--- src/rtl/qs_accel_sequencer.sv ---
// qs_accel_sequencer: control-side initiator for the quicksort pipeline
// accelerator. Walks a run of words in local memory, streams each word onto
// the accelerator (ldMax for the first, compareMax for the rest), waits out
// the adder pipeline, issues getMax and captures minOut as the run result.
//
// Ports
//   clk, rst           sole clock (rising edge), async active-high reset
//   start, base, len   run request; base/len sampled with start in IDLE
//   busy, done, result run status; result holds until the next done
//   mem_rd, mem_addr   buffer read strobe/address; mem_rdata valid 1 cycle later
//   ldMax, compareMax, getMax, dataIn   accelerator control/data
//   minOut             accelerator result, valid ACC_LAT cycles after getMax
//   abort              (only with QS_SEQ_ABORT_EN) drops any run back to IDLE
//
// Build option: define QS_SEQ_ABORT_EN to add the abort input.
module qs_accel_sequencer #(
  parameter int unsigned ADDR_W  = 4,
  parameter int unsigned ACC_LAT = 4
) (
  input  logic              clk,
  input  logic              rst,
  input  logic              start,
  input  logic [ADDR_W-1:0] base,
  input  logic [ADDR_W:0]   len,
`ifdef QS_SEQ_ABORT_EN
  input  logic              abort,
`endif
  output logic              busy,
  output logic              done,
  output logic [31:0]       result,
  output logic              mem_rd,
  output logic [ADDR_W-1:0] mem_addr,
  input  logic [31:0]       mem_rdata,
  output logic              ldMax,
  output logic              compareMax,
  output logic              getMax,
  output logic [31:0]       dataIn,
  input  logic [31:0]       minOut
);

  localparam int unsigned REM_W = ADDR_W + 1;
  localparam int unsigned CNT_W = 4;
  localparam logic [CNT_W-1:0] LAT_M1 = CNT_W'(ACC_LAT - 1);

  typedef enum logic [2:0] {
    S_IDLE, S_FETCH, S_ISSUE, S_DRAIN, S_GET, S_CAPTURE, S_DONE
  } state_t;

  state_t             state;
  logic [ADDR_W-1:0]  ptr;
  logic [REM_W-1:0]   remain;
  logic               first;
  logic [CNT_W-1:0]   cnt;
  logic               abort_req;

  // Abort only has meaning while a run is in flight.
`ifdef QS_SEQ_ABORT_EN
  assign abort_req = abort && (state != S_IDLE);
`else
  assign abort_req = 1'b0;
`endif

  // Sequencer FSM; all outputs are registered. Read strobes are raised on the
  // transition into FETCH so the read data lands while the FSM sits in ISSUE.
  always_ff @(posedge clk or posedge rst) begin
    if (rst) begin
      state      <= S_IDLE;
      ptr        <= '0;
      remain     <= '0;
      first      <= 1'b0;
      cnt        <= '0;
      busy       <= 1'b0;
      done       <= 1'b0;
      result     <= '0;
      mem_rd     <= 1'b0;
      mem_addr   <= '0;
      ldMax      <= 1'b0;
      compareMax <= 1'b0;
      getMax     <= 1'b0;
      dataIn     <= '0;
    end else begin
      // Single-cycle pulses default low every cycle.
      done       <= 1'b0;
      mem_rd     <= 1'b0;
      ldMax      <= 1'b0;
      compareMax <= 1'b0;
      getMax     <= 1'b0;

      if (abort_req) begin
        state <= S_IDLE;
        busy  <= 1'b0;
      end else begin
        case (state)
          S_IDLE: begin
            if (start) begin
              busy <= 1'b1;
              if (len == '0) begin
                result <= '0;
                state  <= S_DONE;
              end else begin
                ptr      <= base;
                remain   <= len;
                first    <= 1'b1;
                mem_rd   <= 1'b1;
                mem_addr <= base;
                state    <= S_FETCH;
              end
            end
          end

          S_FETCH: begin
            state <= S_ISSUE;
          end

          // Present the word and exactly one strobe; pointer wraps naturally.
          S_ISSUE: begin
            dataIn     <= mem_rdata;
            ldMax      <= first;
            compareMax <= !first;
            first      <= 1'b0;
            ptr        <= ptr + ADDR_W'(1);
            remain     <= remain - REM_W'(1);
            if (remain == REM_W'(1)) begin
              cnt   <= LAT_M1;
              state <= S_DRAIN;
            end else begin
              mem_rd   <= 1'b1;
              mem_addr <= ptr + ADDR_W'(1);
              state    <= S_FETCH;
            end
          end

          // Let the last compare flush through the adder pipeline.
          S_DRAIN: begin
            if (cnt == '0) begin
              state <= S_GET;
            end else begin
              cnt <= cnt - CNT_W'(1);
            end
          end

          S_GET: begin
            getMax <= 1'b1;
            cnt    <= LAT_M1;
            state  <= S_CAPTURE;
          end

          S_CAPTURE: begin
            if (cnt == '0) begin
              result <= minOut;
              state  <= S_DONE;
            end else begin
              cnt <= cnt - CNT_W'(1);
            end
          end

          S_DONE: begin
            done  <= 1'b1;
            busy  <= 1'b0;
            state <= S_IDLE;
          end

          default: begin
            state <= S_IDLE;
          end
        endcase
      end
    end
  end

endmodule

--- config.mk ---
export PLATFORM = ihp-sg13g2
export DESIGN_NAME = qs_accel_sequencer
export DESIGN_NICKNAME = d
export VERILOG_FILES = /design/src/rtl/qs_accel_sequencer.sv
export SDC_FILE = /design/constraint.sdc
export NUM_CORES = 1
export LEC_CHECK = 0
export ABC_AREA = 0
export BUFFER_PORTS_ARGS = -buffer_cell sg13g2_buf_2
export CAP_MARGIN = 30
export CORE_MARGIN = 35
export CORE_UTILIZATION = 51
export CTS_CLUSTER_DIAMETER = 40
export CTS_CLUSTER_SIZE = 5
export DETAILED_ROUTE_END_ITERATION = 12
export PLACE_DENSITY = 0.81
export SLEW_MARGIN = 40
export SYNTH_ARGS = -nofsm -noshare
export SYNTH_HDL_FRONTEND = slang
export SYNTH_SLANG_ARGS = --single-unit
--- constraint.sdc ---
create_clock -name clk -period 3 [get_ports clk]
set_input_delay 0.45 -clock clk [delete_from_list [all_inputs] [get_ports clk]]
set_output_delay 0.45 -clock clk [all_outputs]
set_load 0.01 [all_outputs]
==> metrics.txt, run 1 <==
deepest clock path buffer count 2; critical path launch point type register; crit share post-route 52.6%; critical path required time 3.22 ns; Routed WL per cell 31.5 um; Hold Crit Start first; H-tree depth 4; # IOs 150; P_leak 384 nW; WHS Path Cells 1; Nets 614; via count 3165; status complete, but fails checks; Worst setup EP type register; Worst Path Arrival 1.80 ns; antenna cell count 0; Finished Cell Area 9140 um^2; violation count after the first detailed-route iteration 131; Final Hold Vio Count 0; CTS clk-pin slew, worst paths 0.04 ns; Syn. warnings 1; top post-synthesis cells by count dfrbpq_1 (91), a21o_1 (37), mux2_1 (33); post-synthesis simple-gate area fraction 12.6%; RePlAce Congestion 0.556; final setup skew 0.00532 ns; die height 191 um; mapped cell area 7480 um^2; Worst R2R Path Depth 8; WL final 17.0 mm; max_cap viols 0; Initial DRT Pass Iterations 4; Syn Inst Count 353; first-pass GRT wire length 24.6 mm; Antenna Nets Post-Route 0; post-synth top area share 59.6%; PD cells 506 nW/um^2; HP Class register to register; initial antenna violation count 0; tapcell count 0; Post-CTS Resized 0; Root Driver buf_4; Setup TNS 0 ns; CTS tree built; # rows 31; Initial Utilization 52.8%; Synth Register Bits 91; largest net degree at the start of global routing 17; Metal2 wire length 8.67 mm; Max Clk Rate 633 MHz; most area-consuming cells after synthesis dfrbpq_1 (60%), mux2_1 (8.0%), a21o_1 (6.3%); Post-route DRC 0; clock sinks 91; Hold EP compareMax; crit-path max FO 8; Least-Margin Pin Slew 0.363 ns; GRT Overall Usage 6.18%; CTS hold repair buffers 0; flop-to-flop setup slack 1.42 ns; mux share of post-synthesis cell area 8.27%; critical path class register to register; setup repair after global routing missed its margin false; final setup vio count 0; largest family of logic cells by synthesized area compound AO/OA/AOI/OAI gates; Seq/Total Area, Yosys 59.6%; die area 36500 um^2; xor and xnor fraction of the mapped netlist area 0.777%; max-fanout violation count 1; synth unique cells 31; Final min period 1.58 ns; Synth Net Count 429; most common cell in the netlist dfrbpq_1; syn_area_per_cell 21.2 um^2; layout cell share with drive strength beyond 1 31.8%; Metal3 routed WL 8.08 mm; DP Area 8720 um^2; Reg2Reg Capture Point result[29]; Metal4 WL post-DR 262 um; number of I/O port buffers 149; Num CTS Buffers 17; Rel. slew slack 85.5%; Top FF cell, synth dfrbpq_1; Clk Latency, worst-skew pair 0.34 ns; HPWL Detailed 14.1 mm; maximum VDD drop 6090 uV; Syn-to-layout area delta 22.3%; Post-CTS Setup Inserts 0; die width 191 um; DR vias/cell 5.85; core box area 14200 um^2; Final Max Tran Viols 0; failing checks fanout limit; R2R Path Start cnt[0]; post-synth top area cell dfrbpq_1; GR Overflow Total 0; compound-cell area share of the yosys netlist 12.7%; vias in the first global route 3288
kinds of logic (layout without fill, tap and decap cells):
kind of cell / count (synthesis) / count (layout)
AOI/OAI and AO/OA: 84 / 84
xor gates and xnor gates: 4 / 4
buffers and inverters: 34 / 222
DFF: 91 / 91
muxes: 34 / 34
and+or+nand+nor: 106 / 106
cell type report:
type	instances	area, um^2
fill	665	5030
sequential	91	4460
multi-input combinational	228	2570
timing repair buffer	186	1620
clock buffer	17	392
inverter	14	76.2
clock inverter	5	27.2
worst max path at each step:
stage / start / to / slack [ns] / cells past startpoint
6_report: cnt[0] / result[29] / 1.42 / 8
5_1_grt: cnt[0] / result[7] / 1.31 / 8
4_1_cts: cnt[0] / result[24] / 1.43 / 8
3_5_place_dp: len[2] / result[24] / 1.30 / 9
3_3_place_gp: len[2] / result[4] / 1.34 / 9
2_1_floorplan: rst / busy / 0.77 / 1
worst max-delay path, stage by stage, from the launching register on:
cell      delay (ns)
dfrbpq_1        0.24
nor4_2          0.29
nand3_1         0.13
a21o_1          0.16
buf_1           0.14
buf_1           0.14
buf_1           0.15
and2_1          0.11
a21o_1          0.10
metrics by stage:
step	utilization, %	hold slack, ns	instances	worst slack [ns]	power (mW)
4_1_cts	64.5	0.254	541	1.43	4.67
2_1_floorplan	-	0.232	353	0.771	3.42
3_3_place_gp	61.5	0.240	519	1.34	3.92
6_report	64.5	0.252	541	1.42	4.63
3_5_place_dp	61.5	0.244	519	1.30	3.97
5_1_grt	64.5	0.264	541	1.31	4.87
metal layers:
metal / global-route usage, % / vias up / part of all wire [%]
Metal1: - / 1666 / -
Metal4: 0 / 0 / 1.5
Metal5: 0 / - / 0
Metal3: 10.3 / 53 / 47
Metal2: 14.9 / 1446 / 51
flip-flops by register name, indices dropped and copies added, names as in the netlist:
signal / count
compareMax: 1
ldMax: 1
getMax: 1
state: 3
result: 32
cnt: 4
mem_rd: 1
dataIn: 32
remain: 5
done: 1
busy: 1
ptr: 4
first: 1
mem_addr: 4
cell usage in the layout, fill, tap and decap left out, drive strengths merged:
cell / netlist / routed
nand4: 1 / 1
a221oi: 8 / 8
o21ai: 20 / 20
a22oi: 5 / 5
nand2: 16 / 16
or4: 1 / 1
nand3: 4 / 4
inv: 14 / 19
dfrbpq: 91 / 91
nor2: 24 / 24
nand2b: 6 / 6
buf: 20 / 203
nand3b: 2 / 2
a21o: 37 / 37
nor2b: 2 / 2
and2: 32 / 32
xnor2: 4 / 4
nor3: 11 / 11
or2: 4 / 4
nor4: 3 / 3
mux2: 34 / 34
a21oi: 14 / 14
power breakdown:
group / switching (mW) / internal (mW) / total [mW]
combinational: 0.626 / 0.686 / 1.31
sequential: 0.211 / 2.40 / 2.61
clock: 0.294 / 0.407 / 0.701
No activity file was read; power rests on OpenSTA's default activity.
==> run 2: changes to the inputs <==
--- a/config.mk
+++ b/config.mk
@@ -5,7 +5,7 @@
 export SDC_FILE = /design/constraint.sdc
 export NUM_CORES = 1
 export LEC_CHECK = 0
-export ABC_AREA = 0
+export ABC_AREA = 1
 export BUFFER_PORTS_ARGS = -buffer_cell sg13g2_buf_2
 export CAP_MARGIN = 30
 export CORE_MARGIN = 35
@@ -13,7 +13,7 @@
 export CTS_CLUSTER_DIAMETER = 40
 export CTS_CLUSTER_SIZE = 5
 export DETAILED_ROUTE_END_ITERATION = 12
-export PLACE_DENSITY = 0.81
+export PLACE_DENSITY = 0.82
 export SLEW_MARGIN = 40
 export SYNTH_ARGS = -nofsm -noshare
 export SYNTH_HDL_FRONTEND = slang
==> constraint.sdc (replaced) <==
create_clock -name clk -period 1.5 [get_ports clk]
set_input_delay 0.225 -clock clk [delete_from_list [all_inputs] [get_ports clk]]
set_output_delay 0.225 -clock clk [all_outputs]
set_load 0.01 [all_outputs]
==> run 2 against run 1 <==
  * The flow still finishes with violations (fanout limit)
  * Core utilization is 2.6 points higher
  * Largest power group unchanged
  * Hold slack worse by 0.21 ns
  * Critical path depth is 3 lower
  * Fmax is 17% higher
  * Final cell count is 8.1% higher
  * Largest cell class unchanged
==> metrics.txt, run 2 <==
die height 190 um (was 191 um); max_cap viols 0 (unchanged); CP cell instances inv_8 > nand3_1 > o21ai_1 > buf_1 > o21ai_1 (was nor4_2 > nand3_1 > a21o_1 > buf_1 > buf_1 > buf_1 > and2_1 > a21o_1); Final Hold Vio Count 0 (unchanged); number of I/O port buffers 149 (unchanged); # rows 30 (was 31); maximum VDD drop 13600 uV (was 6090 uV); critical path class register to register (unchanged); Seq/Total Area, Yosys 60.9% (was 59.6%); P_leak 343 nW (was 384 nW); most area-consuming cells after synthesis dfrbpq_1 (61%), nand2_1 (9.4%), mux2_1 (7.9%) (was dfrbpq_1 (60%), mux2_1 (8.0%), a21o_1 (6.3%)); commonest non-fill, non-tap cell in the layout buf_2 (unchanged); top post-synthesis cells by count nand2_1 (95), dfrbpq_1 (91), inv_1 (49) (was dfrbpq_1 (91), a21o_1 (37), mux2_1 (33)); deepest clock path buffer count 2 (unchanged); Clk Latency, worst-skew pair 0.34 ns (about the same); Root Driver buf_4 (unchanged); Final Max Tran Viols 0 (unchanged); post-synth top area share 60.9% (was 59.6%); DR vias/cell 5.45 (was 5.85); R2R Path Start state[1] (was cnt[0]); mapped cell area 7320 um^2 (was 7480 um^2); CTS tree built (unchanged); Final min period 1.35 ns (was 1.58 ns); status complete, but fails checks (unchanged); antenna cell count 0 (unchanged); worst hold slack 0.0440 ns (was 0.252 ns); max-fanout violation count 1 (unchanged); HP Class input pin to register (was register to register); final setup skew 0.00306 ns (was 0.00532 ns); flip-flop and latch area 4460 um^2 (unchanged); synth unique cells 25 (was 31); Crit path top cell by count o21ai_1 (was buf_1); Nets 658 (was 614); Post-CTS Resized 0 (unchanged); Rel. slew slack 83.7% (was 85.5%); violation count after the first detailed-route iteration 130 (was 131); HPWL Detailed 14.5 mm (was 14.1 mm); Synth Net Count 464 (was 429); failing checks fanout limit (unchanged); CTS clk-pin slew, worst paths 0.04 ns (about the same); critical path launch point type register (unchanged); critical path's top delay family compound AO/OA/AOI/OAI gates (was simple AND/OR/NAND/NOR gates); GR Overflow Total 0 (unchanged); die width 190 um (was 191 um); Initial Utilization 54.0% (was 52.8%); Routed WL per cell 30.1 um (was 31.5 um); crit share post-route 90.1% (was 52.6%); Syn-to-layout area delta 24.3% (was 22.3%); Worst R2R Path Depth 5 (was 8); Top FF cell, synth dfrbpq_1 (unchanged); WHS Path Cells 3 (was 1); Multi-input gate area 2280 um^2 (was 2570 um^2); Post-route DRC 0 (unchanged); most common cell in the netlist nand2_1 (was dfrbpq_1); largest net degree at the start of global routing 17 (unchanged); post-synth top area cell dfrbpq_1 (unchanged); core box area 13600 um^2 (was 14200 um^2); PD cells 1050 nW/um^2 (was 506 nW/um^2); critical path's largest stage delay 0.39 ns (was 0.29 ns); CP Buf/Inv Count 2 (was 3); Setup TNS 0 ns (unchanged); setup repair after global routing missed its margin false (unchanged); final setup vio count 0 (unchanged); GRT Overall Usage 6.38% (was 6.18%); die area 36000 um^2 (was 36500 um^2); Worst setup EP type register (unchanged); tapcell count 0 (unchanged); Synth Register Bits 91 (unchanged); Syn Inst Count 388 (was 353); # IOs 150 (unchanged); Num CTS Buffers 17 (unchanged); crit-path max FO 8 (unchanged); WL final 17.6 mm (was 17.0 mm); Hold EP result[11] (was compareMax); most frequent cells in the layout buf_2 (152), nand2_1 (95), dfrbpq_1 (91) (was buf_2 (149), dfrbpq_1 (91), a21o_1 (37), buf_1 (37), mux2_1 (33)); H-tree depth 4 (unchanged); syn_area_per_cell 18.9 um^2 (was 21.2 um^2); Crit-path slowest cell o21ai_1 (was nor4_2); Worst Path Arrival 1.57 ns (was 1.80 ns); first-pass GRT wire length 24.8 mm (was 24.6 mm); Post-CTS Setup Inserts 0 (unchanged); Reg2Reg Capture Point result[13] (was result[29]); layout cell share with drive strength beyond 1 31.3% (was 31.8%); via count 3186 (was 3165); clock sinks 91 (unchanged); final-layout fill cell count 650 (was 665); RePlAce Congestion 0.564 (was 0.556); Least-Margin Pin Slew 0.408 ns (was 0.363 ns); critical path required time 1.72 ns (was 3.22 ns); Hold Crit Start minOut[11] (was first); initial antenna violation count 0 (unchanged); Regs by FF count dataIn x32, result x32, remain x5 (unchanged); vias in the first global route 3238 (was 3288); Syn. warnings 1 (unchanged); Initial DRT Pass Iterations 4 (unchanged); CTS hold repair buffers 0 (unchanged); Max Clk Rate 740 MHz (was 633 MHz); flop-to-flop setup slack 0.15 ns (was 1.42 ns); Antenna Nets Post-Route 0 (unchanged)
run 2: power breakdown:
group | total (mW) | switching, mW | internal (mW)
sequential | 5.35 | 0.432 | 4.91
combinational | 2.82 | 1.49 | 1.33
clock | 1.41 | 0.598 | 0.815
run 2: per-stage QoR:
step           setup slack [ns]  instance area (um^2)  total power [mW]  std cells  utilization [%]
2_1_floorplan             0.273                  7320              6.97        388                -
3_3_place_gp              0.228                  8670              8.11        563             64.0
3_5_place_dp              0.183                  8670              8.23        563             64.0
4_1_cts                   0.156                  9090              9.67        585             67.1
5_1_grt                  0.0257                  9090              10.1        585             67.1
6_report                  0.149                  9090              9.58        585             67.1
run 2: worst min-delay path, stage by stage:
cell	delay (ns)
buf_2	0.06
nand2_1	0.03
o21ai_1	0.04
run 2: final cells by class:
cell class	count	area share, %
Multi-Input combinational cell	234	25.1
Sequential cell	91	49.0
Clock buffer	17	4.31
Clock inverter	5	0.299
Inverter	50	3.15
Timing Repair Buffer	188	18.1
run 2: kinds of logic (layout without fill, tap and decap cells):
| kind of cell | count (synthesis) | count (layout) | share of synthesized area (%) |
|---|---|---|---|
| AO/OA/AOI/OAI | 54 | 54 | 6.87 |
| XOR/XNOR | 4 | 4 | 0.794 |
| buffers and inverters | 63 | 260 | 7.86 |
| flip-flops | 91 | 91 | 60.9 |
| multiplexers | 32 | 32 | 7.94 |
| AND/OR/NAND/NOR | 144 | 144 | 15.6 |
run 2: layer usage:
layer / wire length, um / up-vias / global-route usage (%)
Metal3: 7020 / 53 / 9.14
Metal4: 483 / 0 / 0.275
Metal5: 0 / - / 0
Metal2: 10100 / 1429 / 16.9
Metal1: - / 1704 / -
run 2: how the worst max path moves through the flow:
stage             start         end  slack (ns)  cells past startpoint
6_report       state[1]  result[13]        0.15                      5
3_5_place_dp   state[1]  result[13]        0.18                      5
4_1_cts        state[1]  result[13]        0.16                      5
5_1_grt        state[1]  result[13]        0.03                      5
2_1_floorplan       rst        busy        0.27                      1
3_3_place_gp     cnt[0]  result[20]        0.23                      5
==> run 3: changes to the inputs <==
--- a/config.mk
+++ b/config.mk
@@ -5,15 +5,14 @@
 export SDC_FILE = /design/constraint.sdc
 export NUM_CORES = 1
 export LEC_CHECK = 0
-export ABC_AREA = 1
 export BUFFER_PORTS_ARGS = -buffer_cell sg13g2_buf_2
 export CAP_MARGIN = 30
 export CORE_MARGIN = 35
 export CORE_UTILIZATION = 51
-export CTS_CLUSTER_DIAMETER = 40
+export CTS_CLUSTER_DIAMETER = 120
 export CTS_CLUSTER_SIZE = 5
 export DETAILED_ROUTE_END_ITERATION = 12
-export PLACE_DENSITY = 0.82
+export PLACE_DENSITY = 0.81
 export SLEW_MARGIN = 40
 export SYNTH_ARGS = -nofsm -noshare
 export SYNTH_HDL_FRONTEND = slang
==> run 3 against run 2 <==
  * The run still ends with fanout limit unresolved
  * Sequential power fell by 2%
  * Sequential cell count did not move
  * Critical endpoint is now result[25]
  * Final cell count fell by 6.8%
  * Wire length rose by 2.4%
  * Die area rose by 1.4%
  * Worst setup slack got worse by 0.015 ns
==> metrics.txt, run 3 (synthesized netlist as in run 1, its figures left out) <==
flop-to-flop setup slack 0.13 ns (was 0.15 ns); vias in the first global route 3453 (was 3238); CTS tree built (unchanged); critical path's top delay family simple AND/OR/NAND/NOR gates (was compound AO/OA/AOI/OAI gates); Sw Ratio 24.9% (was 26.3%); switching power 2.32 mW (was 2.52 mW); Final Hold Vio Count 0 (unchanged); PD cells 1020 nW/um^2 (was 1050 nW/um^2); # IOs 150 (unchanged); Initial DRT Pass Iterations 4 (unchanged); Post-CTS Resized 0 (unchanged); die width 191 um (was 190 um); internal cell power 7.00 mW (was 7.06 mW); Comb power frac 28.8% (was 29.5%); deepest clock path buffer count 2 (unchanged); Root Driver buf_4 (unchanged); initial antenna violation count 0 (unchanged); die height 191 um (was 190 um); # rows 31 (was 30); flip-flop and latch area 4460 um^2 (unchanged); CP Buf/Inv Count 1 (was 2); max_cap viols 0 (unchanged); core box area 14200 um^2 (was 13600 um^2); Least-Margin Pin Slew 0.331 ns (was 0.408 ns); HPWL Detailed 15.1 mm (was 14.5 mm); CTS clk-pin slew, worst paths 0.03 ns (was 0.04 ns); Crit-path slowest cell nor4_2 (was o21ai_1); critical path required time 1.72 ns (about the same); critical path class register to register (unchanged); final-layout fill cell count 708 (was 650); Initial Utilization 52.8% (was 54.0%); status complete, but fails checks (unchanged); CTS hold repair buffers 0 (unchanged); GRT Overall Usage 6.53% (was 6.38%); Setup TNS 0 ns (unchanged); Worst setup EP type register (unchanged); commonest non-fill, non-tap cell in the layout buf_2 (unchanged); Max Clk Rate 732 MHz (was 740 MHz); GR Overflow Total 0 (unchanged); die area 36500 um^2 (was 36000 um^2); RePlAce Congestion 0.540 (was 0.564); Crit path top cell by count a21o_1 (was o21ai_1); CP cell instances nor4_2 > nand3_1 > a21o_1 > buf_1 > and2_1 > a21o_1 (was inv_8 > nand3_1 > o21ai_1 > buf_1 > o21ai_1); P_leak 372 nW (was 343 nW); Num CTS Buffers 17 (unchanged); antenna cell count 0 (unchanged); Antenna Nets Post-Route 0 (unchanged); Post-route DRC 0 (unchanged); via count 3232 (was 3186); first-pass GRT wire length 26.4 mm (was 24.8 mm); violation count after the first detailed-route iteration 161 (was 130); Pwr Total 9.33 mW (was 9.58 mW); tapcell count 0 (unchanged); clock sinks 91 (unchanged); Rel. slew slack 86.8% (was 83.7%); setup repair after global routing missed its margin false (unchanged); WL final 18.0 mm (was 17.6 mm); largest net degree at the start of global routing 17 (unchanged); DR vias/cell 5.93 (was 5.45); layout cell share with drive strength beyond 1 33.0% (was 31.3%); Routed WL per cell 33.0 um (was 30.1 um); number of I/O port buffers 149 (unchanged); H-tree depth 4 (unchanged); Syn-to-layout area delta 22.8% (was 24.3%); Clk Latency, worst-skew pair 0.34 ns (about the same); most frequent cells in the layout buf_2 (156), dfrbpq_1 (91), a21o_1 (37) (was buf_2 (152), nand2_1 (95), dfrbpq_1 (91)); Regs by FF count dataIn x32, result x32, remain x5 (unchanged); crit-path max FO 8 (unchanged); critical path's largest stage delay 0.28 ns (was 0.39 ns); Multi-input gate area 2570 um^2 (was 2280 um^2); HP Class input pin to register (unchanged); failing checks fanout limit (unchanged); Final Max Tran Viols 0 (unchanged); Final min period 1.37 ns (was 1.35 ns); final setup skew 0.00968 ns (was 0.00306 ns); Worst Path Arrival 1.59 ns (was 1.57 ns); Nets 618 (was 658); crit share post-route 91.1% (was 90.1%); Clk network pwr share 15.1% (was 14.7%); critical path launch point type register (unchanged); max-fanout violation count 1 (unchanged); maximum VDD drop 26900 uV (was 13600 uV); Post-CTS Setup Inserts 0 (unchanged); Flop pwr share 56.1% (was 55.8%); final setup vio count 0 (unchanged)
==> run 3: cell types whose count changed in the layout (fill, tap and decap cells not counted), sizes merged, moves of 10 or more <==
| cell | before | now |
|---|---|---|
| nand2 | 100 | 16 |
| inv | 55 | 19 |
| a21o | 2 | 37 |
| and2 | 0 | 32 |
| o21ai | 48 | 20 |
| a21oi | 4 | 14 |
| nand3 | 14 | 4 |
==> run 3: final timing paths <==
path,startpoint,cells past startpoint,endpoint
worst max-delay path,cnt[0],6,result[25]
worst min-delay path,minOut[29],2,result[29]
max in group asynchronous,rst,4,dataIn[2]
worst max register to register,cnt[0],6,result[25]
worst min register to register,first,1,compareMax
min in group asynchronous,rst,2,dataIn[9]
==> run 3: area by class of cell <==
cell class | instances | area share, %
timing repair buffer | 190 | 18.1
clock buffer | 17 | 4.27
sequential | 91 | 48.5
clock inverter | 5 | 0.296
inverter | 14 | 0.849
multi-input combinational | 228 | 28.0
==> run 3: per-stage QoR <==
stage	util [%]	std cells	setup WS, ns	hold slack, ns	instance area (um^2)
floorplan	-	353	0.273	0.232	7480
global placement	61.8	523	0.205	0.239	8770
detailed placement	61.8	523	0.148	0.240	8770
CTS	64.8	545	0.122	0.0614	9180
global route	64.8	545	0.0218	0.0354	9180
finish	64.8	545	0.133	0.0723	9180
==> run 3: routing by layer <==
layer	track usage (%)	wire, um	part of all wire [%]	vias to the layer above
Metal1	-	-	-	1676
Metal3	9.16	6980	39	64
Metal4	0	228	1.3	0
Metal5	0	0	0	-
Metal2	17.9	10800	60	1492
==> run 3: power by group through the flow <==
| stage | combinational, mW | clock (mW) | sequential (mW) |
|---|---|---|---|
| 2_1_floorplan | 1.46 | 0 | 5.36 |
| 3_3_place_gp | 2.63 | 0 | 5.23 |
| 3_5_place_dp | 2.72 | 0 | 5.26 |
| 4_1_cts | 2.73 | 1.44 | 5.24 |
| 5_1_grt | 2.95 | 1.52 | 5.32 |
| 6_report | 2.68 | 1.41 | 5.23 |
